### config.mk
export PLATFORM = ihp-sg13g2
export DESIGN_NAME = flag_update_ctrl
export DESIGN_NICKNAME = d
export VERILOG_FILES = /design/src/rtl/flag_ctrl_pkg.sv /design/src/rtl/flag_update_ctrl_stack.sv /design/src/rtl/flag_update_ctrl.sv
export SDC_FILE = /design/constraint.sdc
export NUM_CORES = 1
export LEC_CHECK = 0
export ABC_CLOCK_PERIOD_IN_PS = 1000
export BUFFER_PORTS_ARGS = -buffer_cell sg13g2_buf_2
export CAP_MARGIN = 10
export CORE_MARGIN = 17
export CORE_UTILIZATION = 53
export DETAILED_ROUTE_END_ITERATION = 7
export PLACE_DENSITY = 0.88
export SLEW_MARGIN = 0
export SYNTH_ARGS = -nofsm -noshare
export SYNTH_HDL_FRONTEND = slang
export SYNTH_SLANG_ARGS = --single-unit
### constraint.sdc
create_clock -name clk -period 1 [get_ports clk]
set_input_delay 0.15 -clock clk [delete_from_list [all_inputs] [get_ports clk]]
set_output_delay 0.15 -clock clk [all_outputs]
set_load 0.005 [all_outputs]
### src/rtl/flag_ctrl_pkg.sv
// Shared definitions for the flag update controller.
// Flag bit positions, FSM encoding and default stack depth.
package flag_ctrl_pkg;

  localparam int FLAG_Z = 0;
  localparam int FLAG_S = 1;
  localparam int FLAG_C = 2;
  localparam int FLAG_W = 3;

  localparam int STACK_DEPTH_DEF = 4;

  typedef enum logic {
    IDLE    = 1'b0,
    RESTORE = 1'b1
  } state_t;

  function automatic logic [FLAG_W-1:0] mask_merge(
    input logic [FLAG_W-1:0] cur,
    input logic [FLAG_W-1:0] mask,
    input logic [FLAG_W-1:0] val
  );
    return (cur & ~mask) | (val & mask);
  endfunction

endpackage

### src/rtl/flag_update_ctrl_stack.sv
// LIFO shadow stack for saved flags.
// Caller guarantees push/pop are never issued when full/empty.
module flag_stack
  import flag_ctrl_pkg::*;
#(
  parameter int DEPTH = STACK_DEPTH_DEF,
  parameter int PTR_W = 2
) (
  input  logic              clk,
  input  logic              rst,
  input  logic              push,
  input  logic              pop,
  input  logic [FLAG_W-1:0] wdata,
  output logic [FLAG_W-1:0] rdata,
  output logic [PTR_W:0]    depth,
  output logic              full,
  output logic              empty
);

  localparam logic [PTR_W:0] FULL_CNT = (PTR_W+1)'(DEPTH);
  localparam logic [PTR_W:0] ONE = (PTR_W+1)'(1);

  logic [FLAG_W-1:0] mem [DEPTH];
  logic [PTR_W:0]    top;

  assign top   = depth - ONE;
  assign rdata = mem[top[PTR_W-1:0]];
  assign full  = (depth == FULL_CNT);
  assign empty = (depth == '0);

  always_ff @(posedge clk) begin
    if (push)
      mem[depth[PTR_W-1:0]] <= wdata;
  end

  always_ff @(posedge clk) begin
    if (rst)
      depth <= '0;
    else if (push)
      depth <= depth + ONE;
    else if (pop)
      depth <= top;
  end

endmodule

### src/rtl/flag_update_ctrl.sv
// Next-flag arbitration for the zf/sf/cf register bank,
// with interrupt save/restore through a shadow stack.
module flag_update_ctrl
  import flag_ctrl_pkg::*;
#(
  parameter int STACK_DEPTH = STACK_DEPTH_DEF,
  parameter int PTR_W       = 2
) (
  input  logic              clk,
  input  logic              clrn,
  input  logic [FLAG_W-1:0] cur_flags,
  input  logic              alu_we,
  input  logic [FLAG_W-1:0] alu_flags,
  input  logic              cmp_we,
  input  logic [FLAG_W-1:0] cmp_flags,
  input  logic              sw_we,
  input  logic [FLAG_W-1:0] sw_mask,
  input  logic [FLAG_W-1:0] sw_val,
  input  logic              irq_save,
  input  logic              irq_restore,
  output logic              zf,
  output logic              sf,
  output logic              cf,
  output logic              busy,
  output logic              upd_drop,
  output logic [PTR_W:0]    depth,
  output logic              stk_ovf,
  output logic              stk_unf,
  output logic              seq_err
);

  state_t            state;
  logic [FLAG_W-1:0] rd_flags;
  logic [FLAG_W-1:0] nxt;
  logic [FLAG_W-1:0] rdata;
  logic              full;
  logic              empty;
  logic              push;
  logic              pop;
  logic              idle;

  assign idle = !clrn && (state == IDLE);
  assign push = idle && irq_save && !full;
  assign pop  = idle && irq_restore && !irq_save && !empty;

  flag_stack #(
    .DEPTH (STACK_DEPTH),
    .PTR_W (PTR_W)
  ) u_stack (
    .clk   (clk),
    .rst   (clrn),
    .push  (push),
    .pop   (pop),
    .wdata (cur_flags),
    .rdata (rdata),
    .depth (depth),
    .full  (full),
    .empty (empty)
  );

  always_comb begin
    nxt      = cur_flags;
    busy     = 1'b0;
    upd_drop = 1'b0;
    if (clrn) begin
      nxt = '0;
    end else if (state == RESTORE) begin
      nxt      = rd_flags;
      busy     = 1'b1;
      upd_drop = sw_we | alu_we | cmp_we;
    end else begin
      priority case (1'b1)
        sw_we:   nxt = mask_merge(cur_flags, sw_mask, sw_val);
        alu_we:  nxt = alu_flags;
        cmp_we:  nxt = cmp_flags;
        default: nxt = cur_flags;
      endcase
      upd_drop = (sw_we & alu_we) | (sw_we & cmp_we)
               | (alu_we & cmp_we);
    end
  end

  assign zf = nxt[FLAG_Z];
  assign sf = nxt[FLAG_S];
  assign cf = nxt[FLAG_C];

  always_ff @(posedge clk) begin
    if (clrn) begin
      state    <= IDLE;
      rd_flags <= '0;
      stk_ovf  <= 1'b0;
      stk_unf  <= 1'b0;
      seq_err  <= 1'b0;
    end else begin
      unique case (state)
        IDLE: begin
          if (irq_save && full)
            stk_ovf <= 1'b1;
          if (irq_save && irq_restore) begin
            seq_err <= 1'b1;
          end else if (irq_restore) begin
            if (empty) begin
              stk_unf <= 1'b1;
            end else begin
              rd_flags <= rdata;
              state    <= RESTORE;
            end
          end
        end
        RESTORE: begin
          if (irq_save || irq_restore)
            seq_err <= 1'b1;
          state <= IDLE;
        end
        default: state <= IDLE;
      endcase
    end
  end

endmodule
Word level (Yosys, flattened, before mapping). Memory sizes are Yosys's and may differ from the RTL's. A register that Yosys moved wholly into a read port is not among the register bits. Cells that the tools add are included.

Register bits: 7. Memories: 1. Bits of input ports: 22. Bits in writable memories: 12.

Memory list: u_stack.mem (depth 4, width 3, rd ports 1, clocked after memory_dff 1, wr ports 1, RTL line flag_update_ctrl_stack.sv:23) `logic [FLAG_W-1:0] mem [DEPTH];`.

Add/subtract/negate cells: 2. Equality and inequality tests: 3. Muxes and demuxes: 20. Reductions and logical operators: 19. Bitwise operators: 14.

Operators by type and width (number): $mux 3 (7); $mux 1 (11); $logic_and 1x1->1 (8); $reduce_and 4->1 (2); $and 3x3->3 (2); $logic_not 1->1 (4); $ne 2x1->1 const B (2); $or 1x1->1 (4); $pmux 1 s2 (2); $reduce_and 2->1 (2); $add 3x1->3 const B (1); $and 1x1->1 (3); $eq 3x3->1 const B (1); $logic_not 3->1 (1); $not 1->1 (3); $not 3->3 (1); $or 3x3->3 (1); $sub 3x1->3 const B (1); $reduce_bool 2->1 (1); $logic_or 1x1->1 (1).

Depth between registers and ports, before layout. Gate-level depths: netlist (run 1).

Word-level depth: 7. Mapped depth: 5. Mapped depth without buffers: 4.

Cells and area by module. A second synthesis (run 1) with hierarchy kept.

Cell total of the unflattened synthesis: 117. Area total of the unflattened synthesis: 2246.1 um2.

Modules (own cells, without submodules): flag_stack (instances 1, area each 1360.8 um2, seq. area each 734.8 um2, cells an instance 56); flag_update_ctrl (instances 1, area each 885.3 um2, seq. area each 342.9 um2, cells an instance 61).

Least setup slack after synthesis (run 1). No wires, ideal clock.

Path kind: flip-flop to flip-flop. Start: register state. End: memory u_stack.mem[2][0]. Arrival time: 0.729 ns. Slack: 0.153 ns. Library setup time: 0.118 ns. Period minus slack after synthesis: 0.847 ns. Stages on the path, launching flop included: 6. Path through: dfrbpq_1 -> nor2_2 -> and2_1 -> buf_8 -> nand3b_1 -> mux2_1.

Cells in the longest elaborated chain, start to end: 6.

RTL lines: start, declared (RTL line flag_update_ctrl.sv:32) `state_t state;`; start signal, assigned (RTL line flag_update_ctrl.sv:89) `state <= IDLE;`; start signal, assigned (RTL line flag_update_ctrl.sv:106) `state <= RESTORE;`; start signal, assigned (RTL line flag_update_ctrl.sv:113) `state <= IDLE;`; $not 1->1 (no line); $logic_and 1x1->1 (RTL line flag_update_ctrl.sv:42) `assign idle = !clrn && (state == IDLE);`; $logic_and 1x1->1 (2 in series) (RTL line flag_update_ctrl.sv:43) `assign push = idle && irq_save && !full;`; $mux 1 (RTL line flag_update_ctrl_stack.sv:32) `if (push)`; $mux 1 (implied by the code) (RTL line flag_update_ctrl_stack.sv:33) `mem[depth[PTR_W-1:0]] <= wdata;`; end, declared (RTL line flag_update_ctrl_stack.sv:23).

Every way passes these cells.

Worst setup path after layout (run 1).
Start: register state. End: output zf.

Cells in the longest elaborated chain, start to end: 2.

RTL lines: $mux 3 (RTL line flag_update_ctrl.sv:67) `end else if (state == RESTORE) begin`; $mux 3 (RTL line flag_update_ctrl.sv:65) `if (clrn) begin`; end, declared (RTL line flag_update_ctrl.sv:21) `output logic zf,`.

Every way passes these cells.

==> results of run 1 <==
==> logic make-up (layout without fill, tap and decap cells) <==
family                    after synthesis  after routing  share of synthesized area, %
muxes                                  21             21                         19.81
DFF                                    22             22                         48.41
xor gates and xnor gates                1              1                        0.6520
AOI/OAI and AO/OA                      23             23                         10.26
buffers and inverters                   9             59                         3.668
and+or+nand+nor                        41             41                         16.87
other                                   1             22                        0.3260
==> layout make-up <==
type                       count  area share, %
multi-input combinational     86          37.93
sequential                    22          37.49
timing repair buffer          49          16.51
tie                           22          5.545
clock buffer                   5          1.575
inverter                       3         0.5671
clock inverter                 2         0.3781
==> final timing paths <==
path / start / slack, ps / cells past startpoint / to
setup / recovery: state$_SDFF_PP0_ / 8 / 5 / zf
hold / removal: cur_flags[1] / 180 / 2 / u_stack.mem[2][1]$_DFFE_PP_
setup reg to reg: state$_SDFF_PP0_ / 40 / 6 / u_stack.mem[2][2]$_DFFE_PP_
hold reg to reg: stk_unf$_SDFFE_PP0P_ / 310 / 2 / stk_unf$_SDFFE_PP0P_
==> Yosys cell counts, drive strengths merged <==
cell type	instances	area, sq um
or4	1	14.52
a21o	1	12.70
inv	3	16.33
o21ai	7	63.50
a22oi	3	32.55
buf	6	65.32
nand4	2	21.77
nand3b	3	38.10
and3	1	12.70
a221oi	2	29.03
nor3	5	45.36
nand2b	3	27.22
tiehi	1	7.258
and2	4	36.29
nor2b	5	45.36
or2	2	18.14
nor2	9	68.95
a21oi	10	90.72
nand2	4	29.03
xnor2	1	14.52
nand3	2	18.14
mux4	3	114.3
mux2	18	326.6
dfrbpq	22	1078
==> state kept, by name, indices dropped and copies added (netlist names) <==
| register | cells |
|---|---|
| rd_flags | 3 |
| state | 1 |
| u_stack.mem | 12 |
| u_stack.depth | 3 |
| stk_ovf | 1 |
| stk_unf | 1 |
| seq_err | 1 |
==> worst register-to-register path, stage delays in order (launching register included) <==
cell	delay [ps]
dfrbpq_2	210
buf_2	90
nor2_2	60
and2_2	130
nand3b_1	110
buf_4	110
mux2_1	130
==> layer usage <==
metal	up-vias	global-route usage, %	share of wire, %
Metal5	-	0	0
Metal1	566	-	-
Metal2	502	15.75	53
Metal4	0	0	1.9
Metal3	19	9.621	45
==> cell usage in the layout (no fill, tap or decap), drive strengths merged, types with 5 or more instances in the layout <==
master and count:
o21ai 7, a21oi 10, mux2 18, dfrbpq 22
nor2 9, nor3 5, tiehi 22, buf 54
inv 5, nor2b 5
==> power by group <==
| part | internal (mW) | total, mW | switching, mW |
|---|---|---|---|
| Clock | 0.106 | 0.290 | 0.183 |
| Combinational | 0.163 | 0.280 | 0.116 |
| Sequential | 1.33 | 1.37 | 0.0384 |
| Total | 1.60 | 1.94 | 0.338 |
==> timing repair <==
item,4_1_cts,5_1_grt
pin swaps,1,5
hold buffers,0,0
resized for setup,6,9
cloned,0,0
endpoints found under the setup margin,4,21
setup buffers,2,3
==> metrics.log, run 1 <==
[metrics] outcome: finished, final reports clean
[metrics] Final TNS setup: 0 ps
[metrics] ant diodes: 0
[metrics] drt first-iter violations: 67
[metrics] post-route fraction of the period consumed by the critical path: 99.24%
[metrics] critical path buffer and inverter count: 2
[metrics] global-route wire length before repair: 6.645 mm
[metrics] detailed-route DRC error count: 0
[metrics] start-to-end type of the worst setup path: reg2out
[metrics] Tightest Hold Check Type: in2reg
[metrics] number of synthesis warnings: 1
[metrics] cell area after layout: 2879 sq um
[metrics] sequence of cells on the critical path: buf_8 -> nor3_2 -> o21ai_1 -> a21oi_1 -> buf_2
[metrics] standard-cell rows: 16
[metrics] WP data arrival: 840 ps
[metrics] type of origin of the critical path: register
[metrics] non-filler cells, final: 189
[metrics] clock root cell: buf_2
[metrics] Worst path max stage delay: 210 ps
[metrics] DIE AREA: 9763 sq um
[metrics] number of hold violations in the final report: 0
[metrics] final number of max-transition violations: 0
[metrics] maximum capacitance violations: 0
[metrics] peak clock frequency supported by timing: 1008 MHz
[metrics] length of routed wiring on Metal2: 2.255 mm
[metrics] maximum root-to-sink buffer count: 2
[metrics] HPWL after DPL: 3.310 mm
[metrics] GRT Util Overall: 6.154%
[metrics] critical path's slowest cell: dfrbpq_2
[metrics] number of nets in the layout: 211
[metrics] pre-CTS worst setup slack: 62.03 ps
[metrics] Final Routed Wirelength: 4.268 mm
[metrics] H-tree levels: 2
[metrics] count of different cell masters after synthesis: 27
[metrics] Initial Utilization: 57.23%
[metrics] Layout Area Growth over Synthesis: 29.34%
[metrics] gpl congestion: 0.4600
[metrics] Layout Skew: 14.01 ps
[metrics] flops & latches, synth: 22
[metrics] category of cells accounting for the largest share of critical-path delay: flip-flops
[metrics] endpoints failing setup: 0
[metrics] power consumption: 1.937 mW
[metrics] pin count of the biggest net entering global routing: 9
[metrics] count of pins on the block boundary: 33
[metrics] TritonCTS clock tree: built
[metrics] clk sinks: 22
[metrics] Crit path required time: 850 ps
[metrics] Placed Cells: 177
[metrics] Min Hold Slack: 184.8 ps
[metrics] largest vdd supply drop: 4.504 mV
[metrics] Wirelength per Cell: 22.58 microns
[metrics] via count of the first global-routing pass: 1102
[metrics] TAP cells: 0
[metrics] unrepaired setup endpoints after global routing: true
[metrics] pins over their fanout limit: 0
[metrics] total area of multi-input combinational cells: 1092 sq um
[metrics] tightest slew margin relative to the limit: 92.18%
[metrics] share of cells above drive strength 1: 29.10%
[metrics] number of clock buffers inserted by TritonCTS: 5
[metrics] average cell area after synthesis: 18.87 sq um
[metrics] transition time of the tightest slew-check pin: 196.1 ps
[metrics] minimum setup slack in the final design: 7.581 ps
[metrics] Horiz. Die Dim: 98.81 microns
[metrics] via density per instance: 5.751
[metrics] Filler Cells Inserted: 169
[metrics] maximum fanout count along the critical path: 8
[metrics] number of iterations in the first detailed-routing pass: 4
[metrics] sequential-to-total area share from yosys stat: 48.41%
[metrics] standard cell core area: 3890 sq um
[metrics] total number of vias: 1087
[metrics] Metal3 routed wirelength: 1.933 mm
[metrics] storage element area: 1080 sq um
[metrics] clock-pin slew of the registers on the worst-case setup and hold paths: 70 ps
[metrics] power density relative to cell area: 672.5 nW/um^2
[metrics] Die H: 98.81 microns
[metrics] Util after Layout: 74.02%
[metrics] number of nets with antenna violations after routing: 0
[metrics] number of antenna violations at the first check in global routing: 0
[metrics] area post-placement: 2693 sq um
[metrics] Metal4 WL post-DR: 79 microns
[metrics] post-layout min period: 992.4 ps
[metrics] global route total overflow: 0
[metrics] clock latency reported for the late side of the worst-skew pair: 200 ps
[metrics] Setup crit end kind: output pin
[metrics] leakage dissipation: 82.45 nW
[metrics] port buffer count: 32
[metrics] Syn Std Cell Area: 2226 sq um
[metrics] Post-Syn Instances: 118
No activity file was read; power rests on OpenSTA's default activity.
==> run 2, diff against run 1 <==
SYNTH_HIERARCHICAL = 1   (was not set)
==> run 2 against run 1 <==
The run now ends with negative setup slack unresolved. Sequential cell count stayed put. Maximum frequency decreased by 16%. Setup slack worse by 180 ps. Register-to-register slack worse by 220 ps. Clock skew is 7.9 ps lower. Die area is 0.59% higher. Wire length is 15% higher. Sequential power rose by 7%. First-iteration DRC count increased by 94%. Global-route usage grew 0.73 points. Critical path depth increased by 3. Largest power group unchanged. Highest routed layer is now Metal5.
==> metrics.log, run 2 <==
[metrics] violated checks: negative setup slack
[metrics] Placed Cells: 189
[metrics] average cell area after synthesis: 19.20 sq um
[metrics] Layout Area Growth over Synthesis: 34.65%
[metrics] HPWL after DPL: 3.588 mm
[metrics] largest vdd supply drop: 2.980 mV
[metrics] global-route wire length before repair: 7.178 mm
[metrics] via density per instance: 5.897
[metrics] Post-Syn Instances: 117
[metrics] Initial Utilization: 57.31%
[metrics] Setup crit end kind: register
[metrics] clock root cell: buf_2
[metrics] sequential-to-total area share from yosys stat: 47.98%
[metrics] number of antenna violations at the first check in global routing: 0
[metrics] flops & latches, synth: 22
[metrics] clock-pin slew of the registers on the worst-case setup and hold paths: 70 ps
[metrics] Horiz. Die Dim: 99.10 microns
[metrics] storage element area: 1083 sq um
[metrics] number of flip-flops in the largest register: 12
[metrics] detailed-route DRC error count: 0
[metrics] total area of multi-input combinational cells: 1087 sq um
[metrics] number of nets in the layout: 224
[metrics] clk sinks: 22
[metrics] count of pins on the block boundary: 33
[metrics] Most used DFF post-synth: dfrbpq_1
[metrics] TritonCTS clock tree: built
[metrics] WP data arrival: 1270 ps
[metrics] number of hold violations in the final report: 0
[metrics] Filler Cells Inserted: 140
[metrics] Wirelength per Cell: 24.28 microns
[metrics] standard cell core area: 3919 sq um
[metrics] drt first-iter violations: 130
[metrics] via count of the first global-routing pass: 1104
[metrics] port buffer count: 32
[metrics] power density relative to cell area: 720.9 nW/um^2
[metrics] peak clock frequency supported by timing: 850.3 MHz
[metrics] Syn Std Cell Area: 2246 sq um
[metrics] outcome: finished, violations left
[metrics] total number of vias: 1197
[metrics] Die H: 99.10 microns
[metrics] Layout Skew: 6.063 ps
[metrics] list of most frequent post-synthesis cells: dfrbpq_1 (22), mux2_1 (20), nor2_1 (13), a21oi_1 (10)
[metrics] type of origin of the critical path: register
[metrics] reg2reg setup slack: -180 ps
[metrics] unrepaired setup endpoints after global routing: true
[metrics] leading cell type in the layout, fill and taps excluded: buf_2
[metrics] number of nets with antenna violations after routing: 0
[metrics] post-layout min period: 1176 ps
[metrics] maximum fanout count along the critical path: 6
[metrics] number of synthesis warnings: 4
[metrics] maximum capacitance violations: 0
[metrics] Tightest Hold Check Type: in2reg
[metrics] share of cells above drive strength 1: 33.50%
[metrics] number of clock buffers inserted by TritonCTS: 5
[metrics] start-to-end type of the worst setup path: reg2reg
[metrics] transition time of the tightest slew-check pin: 257.5 ps
[metrics] number of iterations in the first detailed-routing pass: 4
[metrics] DIE AREA: 9821 sq um
[metrics] global route total overflow: 0
[metrics] GRT Util Overall: 6.881%
[metrics] highest-count cells in the layout ignoring fill and taps: buf_2 (44), tiehi (22), mux2_1 (20), buf_1 (20), dfrbpq_1 (19)
[metrics] Crit path required time: 1090 ps
[metrics] leading post-synthesis cells by cell area: dfrbpq_1 (48%), mux2_1 (16%), mux4_1 (5.1%)
[metrics] standard-cell rows: 16
[metrics] most area-hungry cell type in the Yosys netlist: dfrbpq_1
[metrics] Final Routed Wirelength: 4.929 mm
[metrics] pins over their fanout limit: 0
[metrics] most common cell in the synthesized netlist: dfrbpq_1
[metrics] H-tree levels: 2
[metrics] ant diodes: 0
[metrics] final number of max-transition violations: 0
[metrics] clock latency reported for the late side of the worst-skew pair: 200 ps
[metrics] Min Hold Slack: 185.5 ps
[metrics] tightest slew margin relative to the limit: 89.73%
[metrics] post-route fraction of the period consumed by the critical path: 117.6%
[metrics] TAP cells: 0
[metrics] minimum setup slack in the final design: -176.1 ps
[metrics] non-filler cells, final: 203
[metrics] fraction of post-synthesis cell area in the top cell type by area: 47.98%
[metrics] hold bufs inserted after CTS: 0
[metrics] count of different cell masters after synthesis: 25
[metrics] leakage dissipation: 81.04 nW
[metrics] gpl congestion: 0.4355
[metrics] pin count of the biggest net entering global routing: 9
[metrics] maximum root-to-sink buffer count: 2
[metrics] endpoints failing setup: 18
-- run 2: changes by cell type after synthesis, sizes merged, moves of 2 or more --
cell / change
nand3b: -3
buf: -2
nor2: +4
and2: -2
inv: +4
mux2: +2
o21ai: -4
nand4: -2
-- run 2: worst paths after layout --
| kind | endpoint | start | cells past startpoint |
|---|---|---|---|
| worst max-delay path | u_stack/depth[2]$_SDFFE_PP0P_ | u_stack/depth[1]$_SDFFE_PP0P_ | 8 |
| worst min-delay path | u_stack/mem[2][2]$_DFFE_PP_ | cur_flags[2] | 2 |
| worst max register to register | u_stack/depth[2]$_SDFFE_PP0P_ | u_stack/depth[1]$_SDFFE_PP0P_ | 8 |
| worst min register to register | stk_unf$_SDFFE_PP0P_ | stk_unf$_SDFFE_PP0P_ | 2 |
-- run 2: final cells by class --
type	count	share of cell area, %
flip-flops and latches	22	35.81
repair buffers	62	19.50
inverters	7	1.380
tie cells	22	5.279
multi-input cells	82	35.93
clock inverters	2	0.3599
clock buffers	6	1.740
-- run 2: power by group --
| part | switching [mW] | internal, mW | total (mW) |
|---|---|---|---|
| logic | 0.164 | 0.233 | 0.397 |
| clock network | 0.194 | 0.117 | 0.312 |
| registers | 0.0609 | 1.41 | 1.47 |
| total | 0.419 | 1.76 | 2.18 |
-- run 2: kinds of logic (layout without fill, tap and decap cells) --
logic type                after synthesis  count (layout)  share of synthesized area (%)
and+or+nand+nor                        38              38                          14.78
DFF                                    22              22                          47.98
AOI/OAI and AO/OA                      20              20                          9.204
xor gates and xnor gates                1               1                         0.6462
muxes                                  23              23                          21.25
buffers and inverters                  11              77                          5.493
other                                   2              22                         0.6462
-- run 2: what timing repair did --
item / CTS / global route
setup endpoints to repair: 20 / 25
setup buffers: 6 / 4
gates resized for setup: 16 / 9
pin swaps: 10 / 3
hold endpoints to repair: 0 / 0
-- run 2: routing by layer --
metal | wire length [microns] | global-route usage (%)
Metal4 | 346 | 0
Metal3 | 2074 | 9.626
Metal2 | 2489 | 19.09
Metal5 | 19 | 0
-- run 2: worst max-delay path, stage by stage (launching register included) --
cell	delay (ps)
dfrbpq_2	200
buf_1	80
nor2_2	70
and2_1	120
nor2_2	40
and2_2	110
nand2b_2	130
o21ai_1	130
mux2_1	190
-- run 2: per-stage QoR --
| stage | TNS (ps) | util [%] | worst slack, ps | cell area (sq um) | total power, mW |
|---|---|---|---|---|---|
| global route | -2847 | 77.18 | -217.9 | 3025 | 2.267 |
| finish | -1698 | 77.18 | -176.1 | 3025 | 2.180 |
| floorplan | -885.7 | - | -260.5 | 2406 | 1.724 |
| CTS | -1228 | 76.25 | -134.7 | 2988 | 2.174 |
| global placement | -342.1 | 71.34 | -70.07 | 2796 | 1.821 |
| detailed placement | -897.8 | 71.34 | -146.4 | 2796 | 1.851 |
==> run 3, diff against run 2 <==
ABC_CLOCK_PERIOD_IN_PS = not set   (was 1000)
SKIP_CTS_REPAIR_TIMING = 1   (was not set)
==> run 3 against run 2 <==
The flow still finishes with violations (negative setup slack). Setup slack better by 9.0 ps. Wire length down 9.9%. Critical path depth is 1 lower. Clock power up 2%. Die area stayed put. Highest routed layer is now Metal4. Global-route usage is 0.57 points lower. First-iteration DRC count down 30%. Total power down 0.56%. Count of clock-buffer cells in the layout unchanged. Final area down 1.4%.
==> metrics.log, run 3 (synthesis results as in run 2) <==
[metrics] outcome: finished, violations left
[metrics] violated checks: negative setup slack
[metrics] critical path buffer and inverter count: 0
[metrics] pins over their fanout limit: 0
[metrics] number of nets with antenna violations after routing: 0
[metrics] highest-count cells in the layout ignoring fill and taps: buf_2 (41), buf_1 (22), tiehi (22)
[metrics] power density relative to cell area: 727.3 nW/um^2
[metrics] ant diodes: 0
[metrics] Wirelength per Cell: 22.10 microns
[metrics] clk sinks: 22
[metrics] Placed Cells: 189
[metrics] detailed-route DRC error count: 0
[metrics] sequence of cells on the critical path: or2_1 -> nor2_2 -> nor4_2 -> nor2b_2 -> nand2b_1 -> o21ai_1 -> mux2_1
[metrics] Die H: 99.10 microns
[metrics] endpoints failing setup: 19
[metrics] transition time of the tightest slew-check pin: 226.2 ps
[metrics] length in cells of the worst reg-to-reg path: 7
[metrics] post-route fraction of the period consumed by the critical path: 116.7%
[metrics] number of hold violations in the final report: 0
[metrics] critical path's slowest cell: dfrbpq_2
[metrics] final number of max-transition violations: 0
[metrics] number of clock buffers inserted by TritonCTS: 5
[metrics] via density per instance: 5.428
[metrics] count of pins on the block boundary: 33
[metrics] Crit path required time: 1090 ps
[metrics] HPWL after DPL: 3.588 mm
[metrics] type of origin of the critical path: register
[metrics] Layout Area Growth over Synthesis: 32.71%
[metrics] Initial Utilization: 57.31%
[metrics] number of antenna violations at the first check in global routing: 0
[metrics] pin count of the biggest net entering global routing: 9
[metrics] Horiz. Die Dim: 99.10 microns
[metrics] drt first-iter violations: 91
[metrics] maximum capacitance violations: 0
[metrics] Layout Skew: 8.807 ps
[metrics] port buffer count: 32
[metrics] startpoint of the lowest-slack register-to-register path: u_stack/depth[1]$_SDFFE_PP0P_
[metrics] number of flip-flops in the largest register: 12
[metrics] GRT Util Overall: 6.314%
[metrics] pre-CTS worst setup slack: -146.4 ps
[metrics] clock root cell: buf_2
[metrics] category of cells accounting for the largest share of critical-path delay: simple AND/OR/NAND/NOR gates
[metrics] gpl congestion: 0.4355
[metrics] Util after Layout: 76.06%
[metrics] start-to-end type of the worst setup path: reg2reg
[metrics] non-filler cells, final: 201
[metrics] maximum fanout count along the critical path: 2
[metrics] leading cell type in the layout, fill and taps excluded: buf_2
[metrics] clock latency reported for the late side of the worst-skew pair: 210 ps
[metrics] standard cell core area: 3919 sq um
[metrics] number of stages on the worst hold path: 2
[metrics] leakage dissipation: 81.12 nW
[metrics] number of nets in the layout: 222
[metrics] WP data arrival: 1260 ps
[metrics] maximum root-to-sink buffer count: 2
[metrics] Tightest Hold Check Type: in2reg
[metrics] TritonCTS clock tree: built
[metrics] via count of the first global-routing pass: 1067
[metrics] global route total overflow: 0
[metrics] post-layout min period: 1167 ps
[metrics] clock-pin slew of the registers on the worst-case setup and hold paths: 70 ps
[metrics] global-route wire length before repair: 6.616 mm
[metrics] minimum setup slack in the final design: -167.1 ps
[metrics] number of iterations in the first detailed-routing pass: 4
[metrics] DIE AREA: 9821 sq um
[metrics] tightest slew margin relative to the limit: 90.98%
[metrics] Setup crit end kind: register
[metrics] peak clock frequency supported by timing: 856.9 MHz
[metrics] unrepaired setup endpoints after global routing: true
[metrics] Hold Startpoint: cur_flags[0]
[metrics] Crit. Startpoint: u_stack/depth[1]$_SDFFE_PP0P_
[metrics] Final Routed Wirelength: 4.443 mm
[metrics] end of the worst register-to-register path: u_stack/depth[1]$_SDFFE_PP0P_
[metrics] share of cells above drive strength 1: 29.85%
[metrics] TAP cells: 0
[metrics] total number of vias: 1091
[metrics] sink of the worst hold path: u_stack/mem[2][0]$_DFFE_PP_
[metrics] Worst path max stage delay: 200 ps
[metrics] H-tree levels: 2
[metrics] largest vdd supply drop: 7.611 mV
[metrics] standard-cell rows: 16
[metrics] reg2reg setup slack: -170 ps
[metrics] Min Hold Slack: 175.0 ps
[run 3: cell types whose count changed in the layout (fill, tap and decap cells not counted), sizes merged]
cell / change
buf: -2
[run 3: power by group]
part / total (mW) / switching, mW / internal, mW
combinational: 0.380 / 0.154 / 0.226
sequential: 1.47 / 0.0591 / 1.41
clock: 0.318 / 0.201 / 0.117
total: 2.17 / 0.414 / 1.75
[run 3: final cells by class]
cell class | instances | area (sq um)
clock buffer | 6 | 52.62
tie | 22 | 159.7
sequential | 22 | 1083
multi-input combinational | 82 | 1070
timing repair buffer | 60 | 562.5
clock inverter | 2 | 10.89
inverter | 7 | 41.73
fill | 154 | 938.0
[run 3: worst max-delay path by stage]
stage | depth (start not counted) | end | slack [ps]
6_report | 7 | u_stack/depth[1]$_SDFFE_PP0P_ | -170
5_1_grt | 8 | u_stack/depth[1]$_SDFFE_PP0P_ | -240
4_1_cts | 5 | zf | -210
3_5_place_dp | 8 | u_stack/depth[2]$_SDFFE_PP0P_ | -150
3_3_place_gp | 8 | u_stack/depth[2]$_SDFFE_PP0P_ | -70
2_1_floorplan | 8 | u_stack/depth[2]$_SDFFE_PP0P_ | -260
[run 3: stage by stage]
stage / instance area (sq um) / setup TNS, ps / power (mW)
2_1_floorplan: 2406 / -885.7 / 1.724
3_3_place_gp: 2796 / -342.1 / 1.821
3_5_place_dp: 2796 / -897.8 / 1.851
4_1_cts: 2859 / -2169 / 2.153
5_1_grt: 2981 / -3272 / 2.257
6_report: 2981 / -1498 / 2.168
[run 3: metal layers]
layer | vias up | GRT usage (%) | wire length, microns
Metal2 | 488 | 16.62 | 2368
Metal1 | 575 | - | -
Metal5 | - | 0 | 0
Metal4 | 0 | 0.2519 | 170
Metal3 | 28 | 9.320 | 1904
